## src/rtl/sram_rd_ctrl.sv

```systemverilog
// sram_rd_ctrl: issues one SRAM read per accepted beat address and buffers the results for the AXI4 R channel.
// Optional range check: define SRAM_RD_RANGE_CHK_EN to answer beats beyond SRAM_DEPTH with SLVERR.
module sram_rd_ctrl #(
    parameter int AXI4_ADDR_WIDTH = 32,
    parameter int AXI4_DATA_WIDTH = 32,
    parameter int FIFO_DEPTH      = 4,
    parameter int SRAM_DEPTH      = 4096,
    localparam int SRAM_AW        = $clog2(SRAM_DEPTH)
) (
    input  logic                       aclk_i,
    input  logic                       aresetn_i,
    input  logic [AXI4_ADDR_WIDTH-1:0] addr_i,
    input  logic                       addr_last_i,
    input  logic                       addr_valid_i,
    output logic                       addr_ready_o,
    output logic                       sram_en_o,
    output logic [SRAM_AW-1:0]         sram_addr_o,
    input  logic [AXI4_DATA_WIDTH-1:0] sram_rdata_i,
    output logic [AXI4_DATA_WIDTH-1:0] rdata_o,
    output logic [1:0]                 rresp_o,
    output logic                       rlast_o,
    output logic                       rvalid_o,
    input  logic                       rready_i
);
    localparam int BYTE_W = $clog2(AXI4_DATA_WIDTH / 8);
    localparam int WIDX_W = AXI4_ADDR_WIDTH - BYTE_W;
    localparam int PTR_W  = $clog2(FIFO_DEPTH);
    localparam int CNT_W  = PTR_W + 1;

    logic [WIDX_W-1:0]          widx;
    logic                       acc;
    logic                       err;
    logic                       push;
    logic                       pop;
    logic                       inflight_q;
    logic                       last_q;
    logic [CNT_W-1:0]           fifo_cnt;
    logic [CNT_W:0]             occupancy;
    logic [PTR_W-1:0]           wr_ptr;
    logic [PTR_W-1:0]           rd_ptr;
    logic [AXI4_DATA_WIDTH-1:0] push_data;
    logic [1:0]                 push_resp;
    logic [AXI4_DATA_WIDTH-1:0] data_mem [FIFO_DEPTH];
    logic [1:0]                 resp_mem [FIFO_DEPTH];
    logic                       last_mem [FIFO_DEPTH];
    logic                       unused_bits;

    // Handshakes: a beat moves on any cycle where valid and ready are both high; addr_ready_o never
    // looks at addr_valid_i or rready_i, and the R head holds steady while rvalid_o & !rready_i.
    assign widx         = addr_i[AXI4_ADDR_WIDTH-1:BYTE_W];
    assign unused_bits  = ^{addr_i[BYTE_W-1:0], widx};
    assign occupancy    = {1'b0, fifo_cnt} + {{CNT_W{1'b0}}, inflight_q};
    assign addr_ready_o = occupancy < (CNT_W + 1)'(FIFO_DEPTH);
    assign acc          = addr_valid_i & addr_ready_o;
    assign sram_en_o    = acc & ~err;
    assign sram_addr_o  = addr_valid_i ? widx[SRAM_AW-1:0] : '0;

    always_ff @(posedge aclk_i or negedge aresetn_i) begin
        if (!aresetn_i) begin
            inflight_q <= 1'b0;
            last_q     <= 1'b0;
        end else begin
            inflight_q <= acc;
            if (acc) last_q <= addr_last_i;
        end
    end

`ifdef SRAM_RD_RANGE_CHK_EN
    logic err_q;

    // Any set word-index bit above the SRAM address range is out of bounds.
    assign err = |widx[WIDX_W-1:SRAM_AW];

    always_ff @(posedge aclk_i or negedge aresetn_i) begin
        if (!aresetn_i) err_q <= 1'b0;
        else if (acc)   err_q <= err;
    end

    assign push_data = err_q ? '0 : sram_rdata_i;
    assign push_resp = err_q ? 2'b10 : 2'b00;
`else
    assign err       = 1'b0;
    assign push_data = sram_rdata_i;
    assign push_resp = 2'b00;
`endif

    // The credit rule on addr_ready_o guarantees a free slot for every push.
    assign push = inflight_q;
    assign pop  = rvalid_o & rready_i;

    always_ff @(posedge aclk_i or negedge aresetn_i) begin
        if (!aresetn_i) begin
            wr_ptr   <= '0;
            rd_ptr   <= '0;
            fifo_cnt <= '0;
            for (int i = 0; i < FIFO_DEPTH; i++) begin
                data_mem[i] <= '0;
                resp_mem[i] <= '0;
                last_mem[i] <= 1'b0;
            end
        end else begin
            if (push) begin
                data_mem[wr_ptr] <= push_data;
                resp_mem[wr_ptr] <= push_resp;
                last_mem[wr_ptr] <= last_q;
                wr_ptr           <= wr_ptr + 1'b1;
            end
            if (pop) rd_ptr <= rd_ptr + 1'b1;
            if (push && !pop)      fifo_cnt <= fifo_cnt + 1'b1;
            else if (!push && pop) fifo_cnt <= fifo_cnt - 1'b1;
        end
    end

    assign rvalid_o = fifo_cnt != '0;
    assign rdata_o  = data_mem[rd_ptr];
    assign rresp_o  = resp_mem[rd_ptr];
    assign rlast_o  = last_mem[rd_ptr];
endmodule

```

## config.mk

```make
export PLATFORM = ihp-sg13g2
export DESIGN_NAME = sram_rd_ctrl
export DESIGN_NICKNAME = d
export VERILOG_FILES = /design/src/rtl/sram_rd_ctrl.sv
export SDC_FILE = /design/constraint.sdc
export NUM_CORES = 1
export LEC_CHECK = 0
export ABC_AREA = 0
export BUFFER_PORTS_ARGS = -buffer_cell sg13g2_buf_2
export CORE_MARGIN = 17
export CORE_UTILIZATION = 51
export CTS_CLUSTER_SIZE = 5
export DETAILED_ROUTE_END_ITERATION = 10
export HOLD_SLACK_MARGIN = 0.12
export PLACE_DENSITY_LB_ADDON = 0.3
export SYNTH_ARGS = -nofsm -noshare
export SYNTH_HDL_FRONTEND = slang
export SYNTH_SLANG_ARGS = --single-unit
```

## constraint.sdc

```tcl
create_clock -name aclk_i -period 0.9 [get_ports aclk_i]
set_input_delay 0.135 -clock aclk_i [delete_from_list [all_inputs] [get_ports aclk_i]]
set_output_delay 0.135 -clock aclk_i [all_outputs]
set_load 0.01 [all_outputs]
```

* Word level (Yosys, flattened, before mapping)
Index checks and enable logic that the tools add are counted. W data, S select, Z words.
Storage, ports and cells: logic and storage cells 59, bits of input ports 69, flip-flop bits (word level) 149, output and inout bits 50
Operators by class: bitwise gates (word level) 6, reduce and logical (&&, ||, !) cells 7, mux-type cells 20, add/subtract/negate cells 5, magnitude comparators 4
Operators with widths (count):
- $bwmux W128 | 1
- $mux W32 | 3
- $bmux W32 S2 | 1
- $demux W32 S2 | 1
- $mux W12 | 1
- $and A8 B8 Y8 | 1
- $not A8 Y8 | 1
- $ge A3 B3 Y1 const B | 2
- $mux W2 | 3
- $mux W3 | 2
- $not A2 Y3 | 2
- $add A2 B1 Y2 const B | 2
- $add A3 B1 Y4 | 1
- $bmux W2 S2 | 1
- $bwmux W4 | 1
- $demux W2 S2 | 1
- $lt A4 B3 Y1 const B | 1
- $add A3 B1 Y3 const B | 1
- $logic_and A1 B1 Y1 | 3
- $lt A3 B1 Y1 const B | 1
- $mux W1 | 3
- $reduce_bool A3 Y1 | 1
- $sub A3 B1 Y3 const B | 1
- $and A1 B1 Y1 | 2
- other kinds (4) | 5

* Longest topological paths before layout
Gate-level depths: netlist of run 1.
depth after elaboration 7, gate-level depth with buffers 6, mapped depth without buffers 4

* Worst setup path before layout of run 1
Ideal clock, no wire load.
path type register to register, start register inflight_q, end register last_q, data required time 0.778 ns, cell stages (with the launch flop) 5, path slack 0.012 ns, buffers on the path 1, arrival 0.767 ns, clock period less this slack 0.888 ns, cell sequence dfrbpq_1 -> buf_16 -> and3_1 -> nor3_1 -> mux2_1
Between the ends: cells in the longest elaborated chain, start to end 3
RTL lines:
- from (decl) | line 35 | logic inflight_q;
- from (signal assigned) | line 60 | inflight_q <= 1'b0;
- from (signal assigned) | line 63 | inflight_q <= acc;
- $add A3 B1 Y4 | line 52 | assign occupancy = {1'b0, fifo_cnt} + {{CNT_W{1'b0}}, inflight_q};
- $lt A4 B3 Y1 | line 53 | assign addr_ready_o = occupancy < (CNT_W + 1)'(FIFO_DEPTH);
- $and A1 B1 Y1 | line 54 | assign acc = addr_valid_i & addr_ready_o;
- via sram_en_o | line 16 | output logic sram_en_o,
- to (signal assigned) | line 64 | if (acc) last_q <= addr_last_i;
- to (decl) | line 36 | logic last_q;
The timed path passes the listed nets, and every way through them passes these cells. A chain may end at the register's enable or synchronous reset.

* Worst setup path after layout of run 1
start register rd_ptr[0], end output port rlast_o
Between the ends: cells in the longest elaborated chain, start to end 4
RTL lines:
- from (decl) | line 40 | logic [PTR_W-1:0] rd_ptr;
- from (signal assigned) | line 108 | if (pop) rd_ptr <= rd_ptr + 1'b1;
- $not A2 Y3 (implied by the code) | line 117 | assign rlast_o = last_mem[rd_ptr];
- $bmux W1 S2 | line 117
- $mux W1 (implied by the code) (2 in a row) | line 117
- to (decl) | line 21 | output logic rlast_o,
No other way between the ends. The select of a mux whose other input is x is not followed.

==> run summary, run 1 <==
The run finished, with violations left. The final reports fail on fanout limit, setup timing. The hold-fix buffer count after cts is 35. After synthesis, the cell types taking the most area are sg13g2_dfrbpq_1 (59%), sg13g2_mux2_1 (20%), sg13g2_mux4_1 (11%), sg13g2_buf_16 (3.3%), sg13g2_buf_8 (1.9%). The placeable core area came out at 0.02344 mm2. The startpoint of the worst hold path is addr_valid_i. Net switching is 21.29% of the power.

The top cell type's share of synthesized area is 59.22%. The number of CTS-inserted buffers is 49. The worst setup path is launched from a register. The worst-case vdd ir drop came out at 25,210 uV.

The slowest stage of the critical path belongs to the cell sg13g2_mux4_1. The leakage power figure came out at 612.7 nW. The number of max-cap violations came out at 0. The max-slew headroom at the worst pin is 91.11%.

The post-route netlist has 36.05% of its cells at a drive strength greater than 1. The first-pass GRT wire length is 34.71 mm. The actual transition at the worst max-transition pin came out at 0.2228 ns. The area growth from synthesis to layout is 36.49%. The share of the cycle needed by the critical path after routing came out at 138.2%. Setup repair after global routing could not meet its margin everywhere. The sum of routed wire length over all layers came out at 22.25 mm. The net count after synthesis came out at 468.

The top cell types in the final layout, fill and taps aside, are sg13g2_dfrbpq_1 (143), sg13g2_mux2_1 (133), sg13g2_buf_2 (111). The number of standard cells in the layout, taps in and fillers out came out at 674. The number of max-fanout violations in the final report is 1. The power per unit of standard cell area is 1916 mW/mm2.

The clock latency on the worst-skew pair is 0.37 ns. The maximum cell stage delay along the critical path is 0.24 ns. After global routing the overflow that remains totals 0. The final hold slack came out at 0.03209 ns. The Metal3 wirelength from detailed routing came out at 9.860 mm. The clock transition at the register clock pins on the worst setup and hold paths after CTS came out at 0.03 ns. Summed over all instances, the cell type with the most area after synthesis is sg13g2_dfrbpq_1. Input and output buffers added on the ports amount to 98.

The total inserted antenna cells is 0. Once routing completed, OpenROAD measured the worst setup slack at -0.3441 ns. The maximum fanout count along the critical path came out at 8. The reported net switching power is 6.861 mW. For this floorplan the total number of well-tap instances is 0. The instance count of the mapped netlist is 399.

The number of register bits inferred by synthesis is 149. The total global routing track utilization is 8.469%. The starting density of the core came out at 52.58%.

The internal power came out at 25.37 mW. The buffer depth of the longest clock path came out at 3. For this run, the register share of the synthesized area comes to 59.22%. The via count came out at 4,164. The data required time of the worst path came out at 0.76 ns. Leaving out fill and tap cells, the most frequent cell in the layout is sg13g2_dfrbpq_1. The iteration-0 DRC count of the detailed router is 177. The maximum level of the CTS H-tree came out at 5. The final design utilization came out at 71.76%. The number of nets at the end of the flow came out at 734.

The die height came out at 189.5 um. Clock tree synthesis selected as its root buffer the cell sg13g2_buf_8. The finished cells cover 0.01682 mm2. The total count of hold-check failures in the final report was 0. TritonCTS built the clock tree. In the routed design, unresolved DRC markers number 0. The average cell area after synthesis is 30.89 um2. The share of power burned in combinational logic came out at 31.5%. The yosys synthesis warning count is 1. The placed instances occupy a cell area of 0.01406 mm2. The final sum of negative setup slack is -12.10 ns. The number of routed nets with antenna violations came out at 0. Including well taps, the total number of placed cells is 560. The count of final max-slew check failures came out at 0. The Metal2 wire length is 12.29 mm.

At the worst endpoint, the arrival time is 1.11 ns. The tightest min-delay check is of the in2reg type. Entering global routing, the biggest net connects 17 pins. The synthesized netlist contains 27 unique library cells. The initial antenna violation count is 0.

The smallest clock period supported by the final layout is computed as 1.244 ns. The area of the mapped netlist came out at 0.01233 mm2. The register share of total power is 44.9%. Of the total power, the clock network draws 23.7%.

After detailed routing, the average wire length per cell comes to 33.02 um. The number of iterations in the first detailed-routing pass is 4. The final worst clock skew is 0.007700 ns. The via count of the first global-routing pass came out at 4,827. In this run the worst setup path begins at rd_ptr[0]$_DFFE_PN0P_. The number of setup violations in the final report came out at 79. The post-detailed-placement half-perimeter wirelength came out at 15.69 mm. The number of cell rows is 40. The worst register-to-register path begins at inflight_q$_DFF_PN0_. The kind of end point of the critical path is a primary output. The Metal4 wirelength from detailed routing came out at 100 um. The overall die area is 0.03589 mm2. The total number of clock tree sinks came out at 149.

The final RePlAce weighted congestion came out at 0.5880. The via density per instance came out at 6.178. The width of the die is 189.5 um. In this run the count of I/O pins placed on the die edge is 119.

The maximum clock frequency came out at 0.8038 GHz. The critical path is of the reg2out type. The critical path goes through buf_8 > buf_16 > mux4_1 > buf_2.
-- per-stage QoR --
| stage | setup slack, ns | power [mW] |
|---|---|---|
| CTS | -0.3633 | 32.00 |
| global route | -0.3979 | 33.51 |
| detailed placement | -0.02627 | 23.79 |
| global placement | -0.008742 | 23.50 |
| finish | -0.3441 | 32.23 |
| floorplan | 0.01164 | 20.47 |
-- Yosys cell counts --
cell and count:
sg13g2_buf_4 3, sg13g2_nand3b_1 3, sg13g2_buf_1 2, sg13g2_nand2_2 1, sg13g2_nand4_1 1, sg13g2_nor2_1 3
sg13g2_o21ai_1 1, sg13g2_and2_1 16, sg13g2_inv_4 1, sg13g2_dfrbpq_1 149, sg13g2_nor3_1 2, sg13g2_nor2_2 2
sg13g2_and3_1 1, sg13g2_nand2_1 3, sg13g2_buf_8 10, sg13g2_xor2_1 2, sg13g2_inv_1 2, sg13g2_mux4_1 35
sg13g2_a21oi_1 1, sg13g2_a221oi_1 1, sg13g2_mux2_1 133, sg13g2_nand3_1 4, sg13g2_xnor2_1 4, sg13g2_nor3_2 1
sg13g2_buf_16 9, sg13g2_buf_2 4, sg13g2_nor2b_1 5
-- power groups by stage --
stage / clock network (mW) / logic, mW / registers, mW
6_report: 7.64 / 10.1 / 14.5
5_1_grt: 8.00 / 10.8 / 14.7
4_1_cts: 7.65 / 9.89 / 14.5
3_5_place_dp: 0 / 9.29 / 14.5
3_3_place_gp: 0 / 9.14 / 14.4
2_1_floorplan: 0 / 6.41 / 14.1
-- critical path: cells and delay by family, from the launching register on --
kind,cells,cell delay (ns)
buffers and inverters,3,0.29
DFF,1,0.20
muxes,1,0.24
-- cell families after synthesis --
| kind of cell | share of synthesized area (%) |
|---|---|
| mux | 30.40 |
| simple gates | 3.239 |
| buf+inv | 6.168 |
| flops | 59.22 |
| compound gates | 0.2650 |
| xor+xnor | 0.7066 |
-- flip-flops by register name, indices dropped and copies added (netlist names) --
name and count:
wr_ptr 2, rd_ptr 2, last_q 1, inflight_q 1, data_mem 128, last_mem 4
resp_mem 8, fifo_cnt 3
-- area by class of cell --
cell class	instances	area, um2
sequential	149	7310
fill	859	6619
multi-input combinational	219	4287
timing repair buffer	243	3631
clock buffer	49	1504
clock inverter	11	59.88
inverter	3	30.84
-- final timing paths --
check | to | slack [ns] | depth (start not counted)
worst max-delay path | rlast_o | -0.34 | 4
worst min-delay path | inflight_q$_DFF_PN0_ | 0.03 | 4
worst max register to register | fifo_cnt[2]$_DFFE_PN0P_ | -0.20 | 10
worst min register to register | resp_mem[6]$_DFFE_PN0P_ | 0.27 | 1
max in group asynchronous | last_mem[0]$_DFFE_PN0P_ | 0.17 | 5
min in group asynchronous | data_mem[115]$_DFFE_PN0P_ | 0.39 | 2
-- metal layers --
| metal | GRT usage [%] | vias up | share of wire [%] |
|---|---|---|---|
| Metal1 | - | 2177 | - |
| Metal2 | 21.09 | 1963 | 55 |
| Metal3 | 13.57 | 24 | 44 |
| Metal4 | 0.04956 | 0 | 0.45 |
| Metal5 | 0 | - | 0 |
-- what timing repair did --
action                                  CTS  global route
gates resized for setup                  27            25
endpoints found under the hold margin   134             1
endpoints found under the setup margin  119           125
pin swaps                                 4             1
setup buffers                            15             6
(Power assumes the default switching activity.)
==> inputs of run 2 (changes only) <==
--- a/config.mk
+++ b/config.mk
@@ -9,6 +9,7 @@
 export BUFFER_PORTS_ARGS = -buffer_cell sg13g2_buf_2
 export CORE_MARGIN = 17
 export CORE_UTILIZATION = 51
+export CTS_BUF_LIST = sg13g2_buf_16
 export CTS_CLUSTER_SIZE = 5
 export DETAILED_ROUTE_END_ITERATION = 10
 export HOLD_SLACK_MARGIN = 0.12
==> run summary, run 2 (synthesis results as in run 1) <==
Run status: finished, violations left (unchanged). Violations in the final reports: fanout limit, setup timing (unchanged). The total global routing track utilization was 8.683% (was 8.469%). The number of flip-flops under the largest register name is 128 (unchanged). The worst-case vdd ir drop came out at 17,260 uV (was 25,210 uV). The clock tree root buffer cell is sg13g2_buf_16 (was sg13g2_buf_8). The global routing usage on Metal3 came out at 13.59% (was 13.57%).

The number of setup violations in the final report came out at 104 (was 79). The area added between synthesis and finish came out at 44.53% (was 36.49%). The number of max-cap violations is 0 (unchanged). The via density per instance was 6.259 (was 6.178). RSZ-0062 raised after global routing: true (unchanged). The via count of the first global-routing pass came out at 4,836 (was 4,827).

The Metal2 track utilization from global routing is 22.05% (was 21.09%). The total inserted antenna cells came out at 0 (unchanged). The layer carrying the most global-route usage is Metal2 (unchanged).

The number of iterations in the first detailed-routing pass came out at 4 (unchanged). The maximum clock frequency was 0.8707 GHz (was 0.8038 GHz). The iteration-0 DRC count of the detailed router came out at 183 (was 177). The data arrival time of the critical path came out at 1.01 ns (was 1.11 ns).

The starting density of the core is 52.58% (unchanged). The total count of hold-check failures in the final report is 0 (unchanged). The number of max-fanout violations in the final report came to 1 (unchanged). The count of final max-slew check failures is 0 (unchanged).

The via count came out at 4,231 (was 4,164). The width of the die is 189.5 um (unchanged). The Metal3 wirelength from detailed routing came out at 10.02 mm (was 9.860 mm). The maximum fanout count along the critical path is 8 (unchanged). The portion of total power attributed to the clock network is 29.9% (was 23.7%).

Highest-count cells in the layout ignoring fill and taps: sg13g2_dfrbpq_1 (144), sg13g2_mux2_1 (133), sg13g2_buf_2 (107) (was sg13g2_dfrbpq_1 (143), sg13g2_mux2_1 (133), sg13g2_buf_2 (111)). The internal power came out at 28.28 mW (was 25.37 mW). The Metal4 layer usage reported by global route came out at 0.03717% (was 0.04956%). The maximum cell stage delay along the critical path is 0.23 ns (was 0.24 ns).

The CTS tree is done (unchanged). The number of well taps is 0 (unchanged). The clock transition at the register clock pins on the worst setup and hold paths after CTS is 0.02 ns (was 0.03 ns).

The final worst clock skew was 0.01685 ns (was 0.007700 ns). The reported net switching power came out at 7.477 mW (was 6.861 mW). The class of the tightest hold or removal check is in2reg (unchanged). The maximum level of the CTS H-tree came out at 5 (unchanged). The initial antenna violation count came out at 0 (unchanged).

The number of nets at the end of the flow came out at 736 (was 734). The final period demand of the worst path came out at 1.148 ns (was 1.244 ns). The Metal4 wirelength from detailed routing is 140 um (was 100 um). The most frequent standard cell in the layout excluding fill and tap cells is sg13g2_dfrbpq_1 (unchanged). The register share of total power came to 40.6% (was 44.9%). The overall die area was 0.03589 mm2 (unchanged). The final design utilization is 75.99% (was 71.76%). The worst-case setup margin in the final layout came out at -0.2485 ns (was -0.3441 ns). The number of port buffers came out at 98 (unchanged). Cells along the critical path: buf_8 > buf_16 > mux4_1 > buf_2 (unchanged). The remaining global-route overflow came to 0 (unchanged).

The power per unit of standard cell area was 2007 mW/mm2 (was 1916 mW/mm2). The total design power came to 35.76 mW (was 32.23 mW). The die height was 189.5 um (unchanged). The share of the cycle needed by the critical path after routing came out at 127.6% (was 138.2%).

The number of CTS-inserted buffers is 49 (unchanged). The data required time of the worst path is 0.76 ns (about the same). The total number of clock tree sinks came to 149 (unchanged). The placeable core area came out at 0.02344 mm2 (unchanged).

The Metal2 wire length is 13.54 mm (was 12.29 mm). The number of cell rows came out at 40 (unchanged). The category of the worst setup path launch point is a register (unchanged). The placement-stage cell area came out at 0.01406 mm2 (unchanged). The top-level port count came to 119 (unchanged). The buffer depth of the longest clock path was 3 (unchanged). The post-detailed-placement half-perimeter wirelength came to 15.69 mm (unchanged). The final design instance area without fill is 0.01781 mm2 (was 0.01682 mm2). The number of routed nets with antenna violations came out at 0 (unchanged). The largest net degree at the start of global routing is 17 (unchanged). The clock latency on the worst-skew pair is 0.30 ns (was 0.37 ns). The startpoint-to-endpoint class of the critical path was reg2out (unchanged). The sum of routed wire length over all layers was 23.69 mm (was 22.25 mm). The register name with the most flops was data_mem (unchanged). The leakage power figure is 587.5 nW (was 612.7 nW). The total DRC errors in the routed layout was 0 (unchanged). The max-slew headroom at the worst pin is 91.14% (was 91.11%). The post-detailed-route wirelength per cell came out at 35.05 um (was 33.02 um). The final RePlAce weighted congestion is 0.5880 (unchanged). The share of power burned in combinational logic was 29.6% (was 31.5%).

The share of total power consumed by net switching came out at 20.91% (was 21.29%). The worst-path cell with the longest stage delay was sg13g2_mux4_1 (unchanged). The actual transition at the worst max-transition pin came to 0.2221 ns (was 0.2228 ns). The fraction of layout cells with a size suffix above 1 is 36.39% (was 36.05%). The first-pass GRT wire length came out at 35.52 mm (was 34.71 mm). Top flop regs: data_mem: 128 flops, resp_mem: 8 flops, last_mem: 4 flops (unchanged).

The kind of end point of the critical path is a primary output (unchanged).
[run 2: worst max-delay path, delay by kind of cell, from the launching register on]
kind	cells	cell delay, ns
mux	1	0.23
buf+inv	3	0.30
flops	1	0.20
[run 2: power by group through the flow]
stage | clock network [mW] | registers, mW | logic (mW)
floorplan | 0 | 14.1 | 6.41
global placement | 0 | 14.4 | 9.14
detailed placement | 0 | 14.5 | 9.29
CTS | 10.7 | 14.5 | 10.0
global route | 11.1 | 14.7 | 11.2
finish | 10.7 | 14.5 | 10.6
[run 2: timing repair]
item / 4_1_cts / 5_1_grt
hold buffers: 35 / 0
endpoints found under the hold margin: 133 / 0
setup endpoints to repair: 134 / 117
pin swaps: 3 / 4
setup buffers: 14 / 12
resized for setup: 30 / 38
[run 2: area by class of cell]
cell class | instances | area (um2)
multi-input cells | 219 | 4287
fillers | 767 | 5628
inverters | 3 | 30.84
clock buffers | 49 | 2223
clock inverters | 11 | 59.88
repair buffers | 245 | 3905
flip-flops and latches | 149 | 7308
[run 2: through the flow]
step | TNS [ns] | cells | hold slack (ns) | setup WS (ns)
final | -9.852 | 676 | 0.1355 | -0.2485
after global routing | -14.45 | 676 | 0.1318 | -0.3052
after CTS | -9.760 | 669 | 0.1714 | -0.2834
after detailed placement | -0.4710 | 560 | 0.2660 | -0.02627
after global placement | -0.04539 | 560 | 0.2634 | -0.008742
after floorplan | 0 | 399 | 0.2320 | 0.01164
[run 2: per-layer routing]
layer,vias up,share of wire [%]
Metal5,-,0
Metal4,0,0.59
Metal3,27,42
Metal1,2189,-
Metal2,2015,57
[run 2: final timing paths]
path	start	endpoint	slack, ns	cells after the start
hold / removal	addr_valid_i	inflight_q$_DFF_PN0_	0.14	4
min in group asynchronous	aresetn_i	data_mem[115]$_DFFE_PN0P_	0.47	2
setup / recovery	rd_ptr[0]$_DFFE_PN0P_	rresp_o[0]	-0.25	4
max in group asynchronous	aresetn_i	data_mem[76]$_DFFE_PN0P_	0.09	5
setup reg to reg	inflight_q$_DFF_PN0_	data_mem[124]$_DFFE_PN0P_	-0.10	7
hold reg to reg	resp_mem[3]$_DFFE_PN0P_	resp_mem[3]$_DFFE_PN0P_	0.27	1
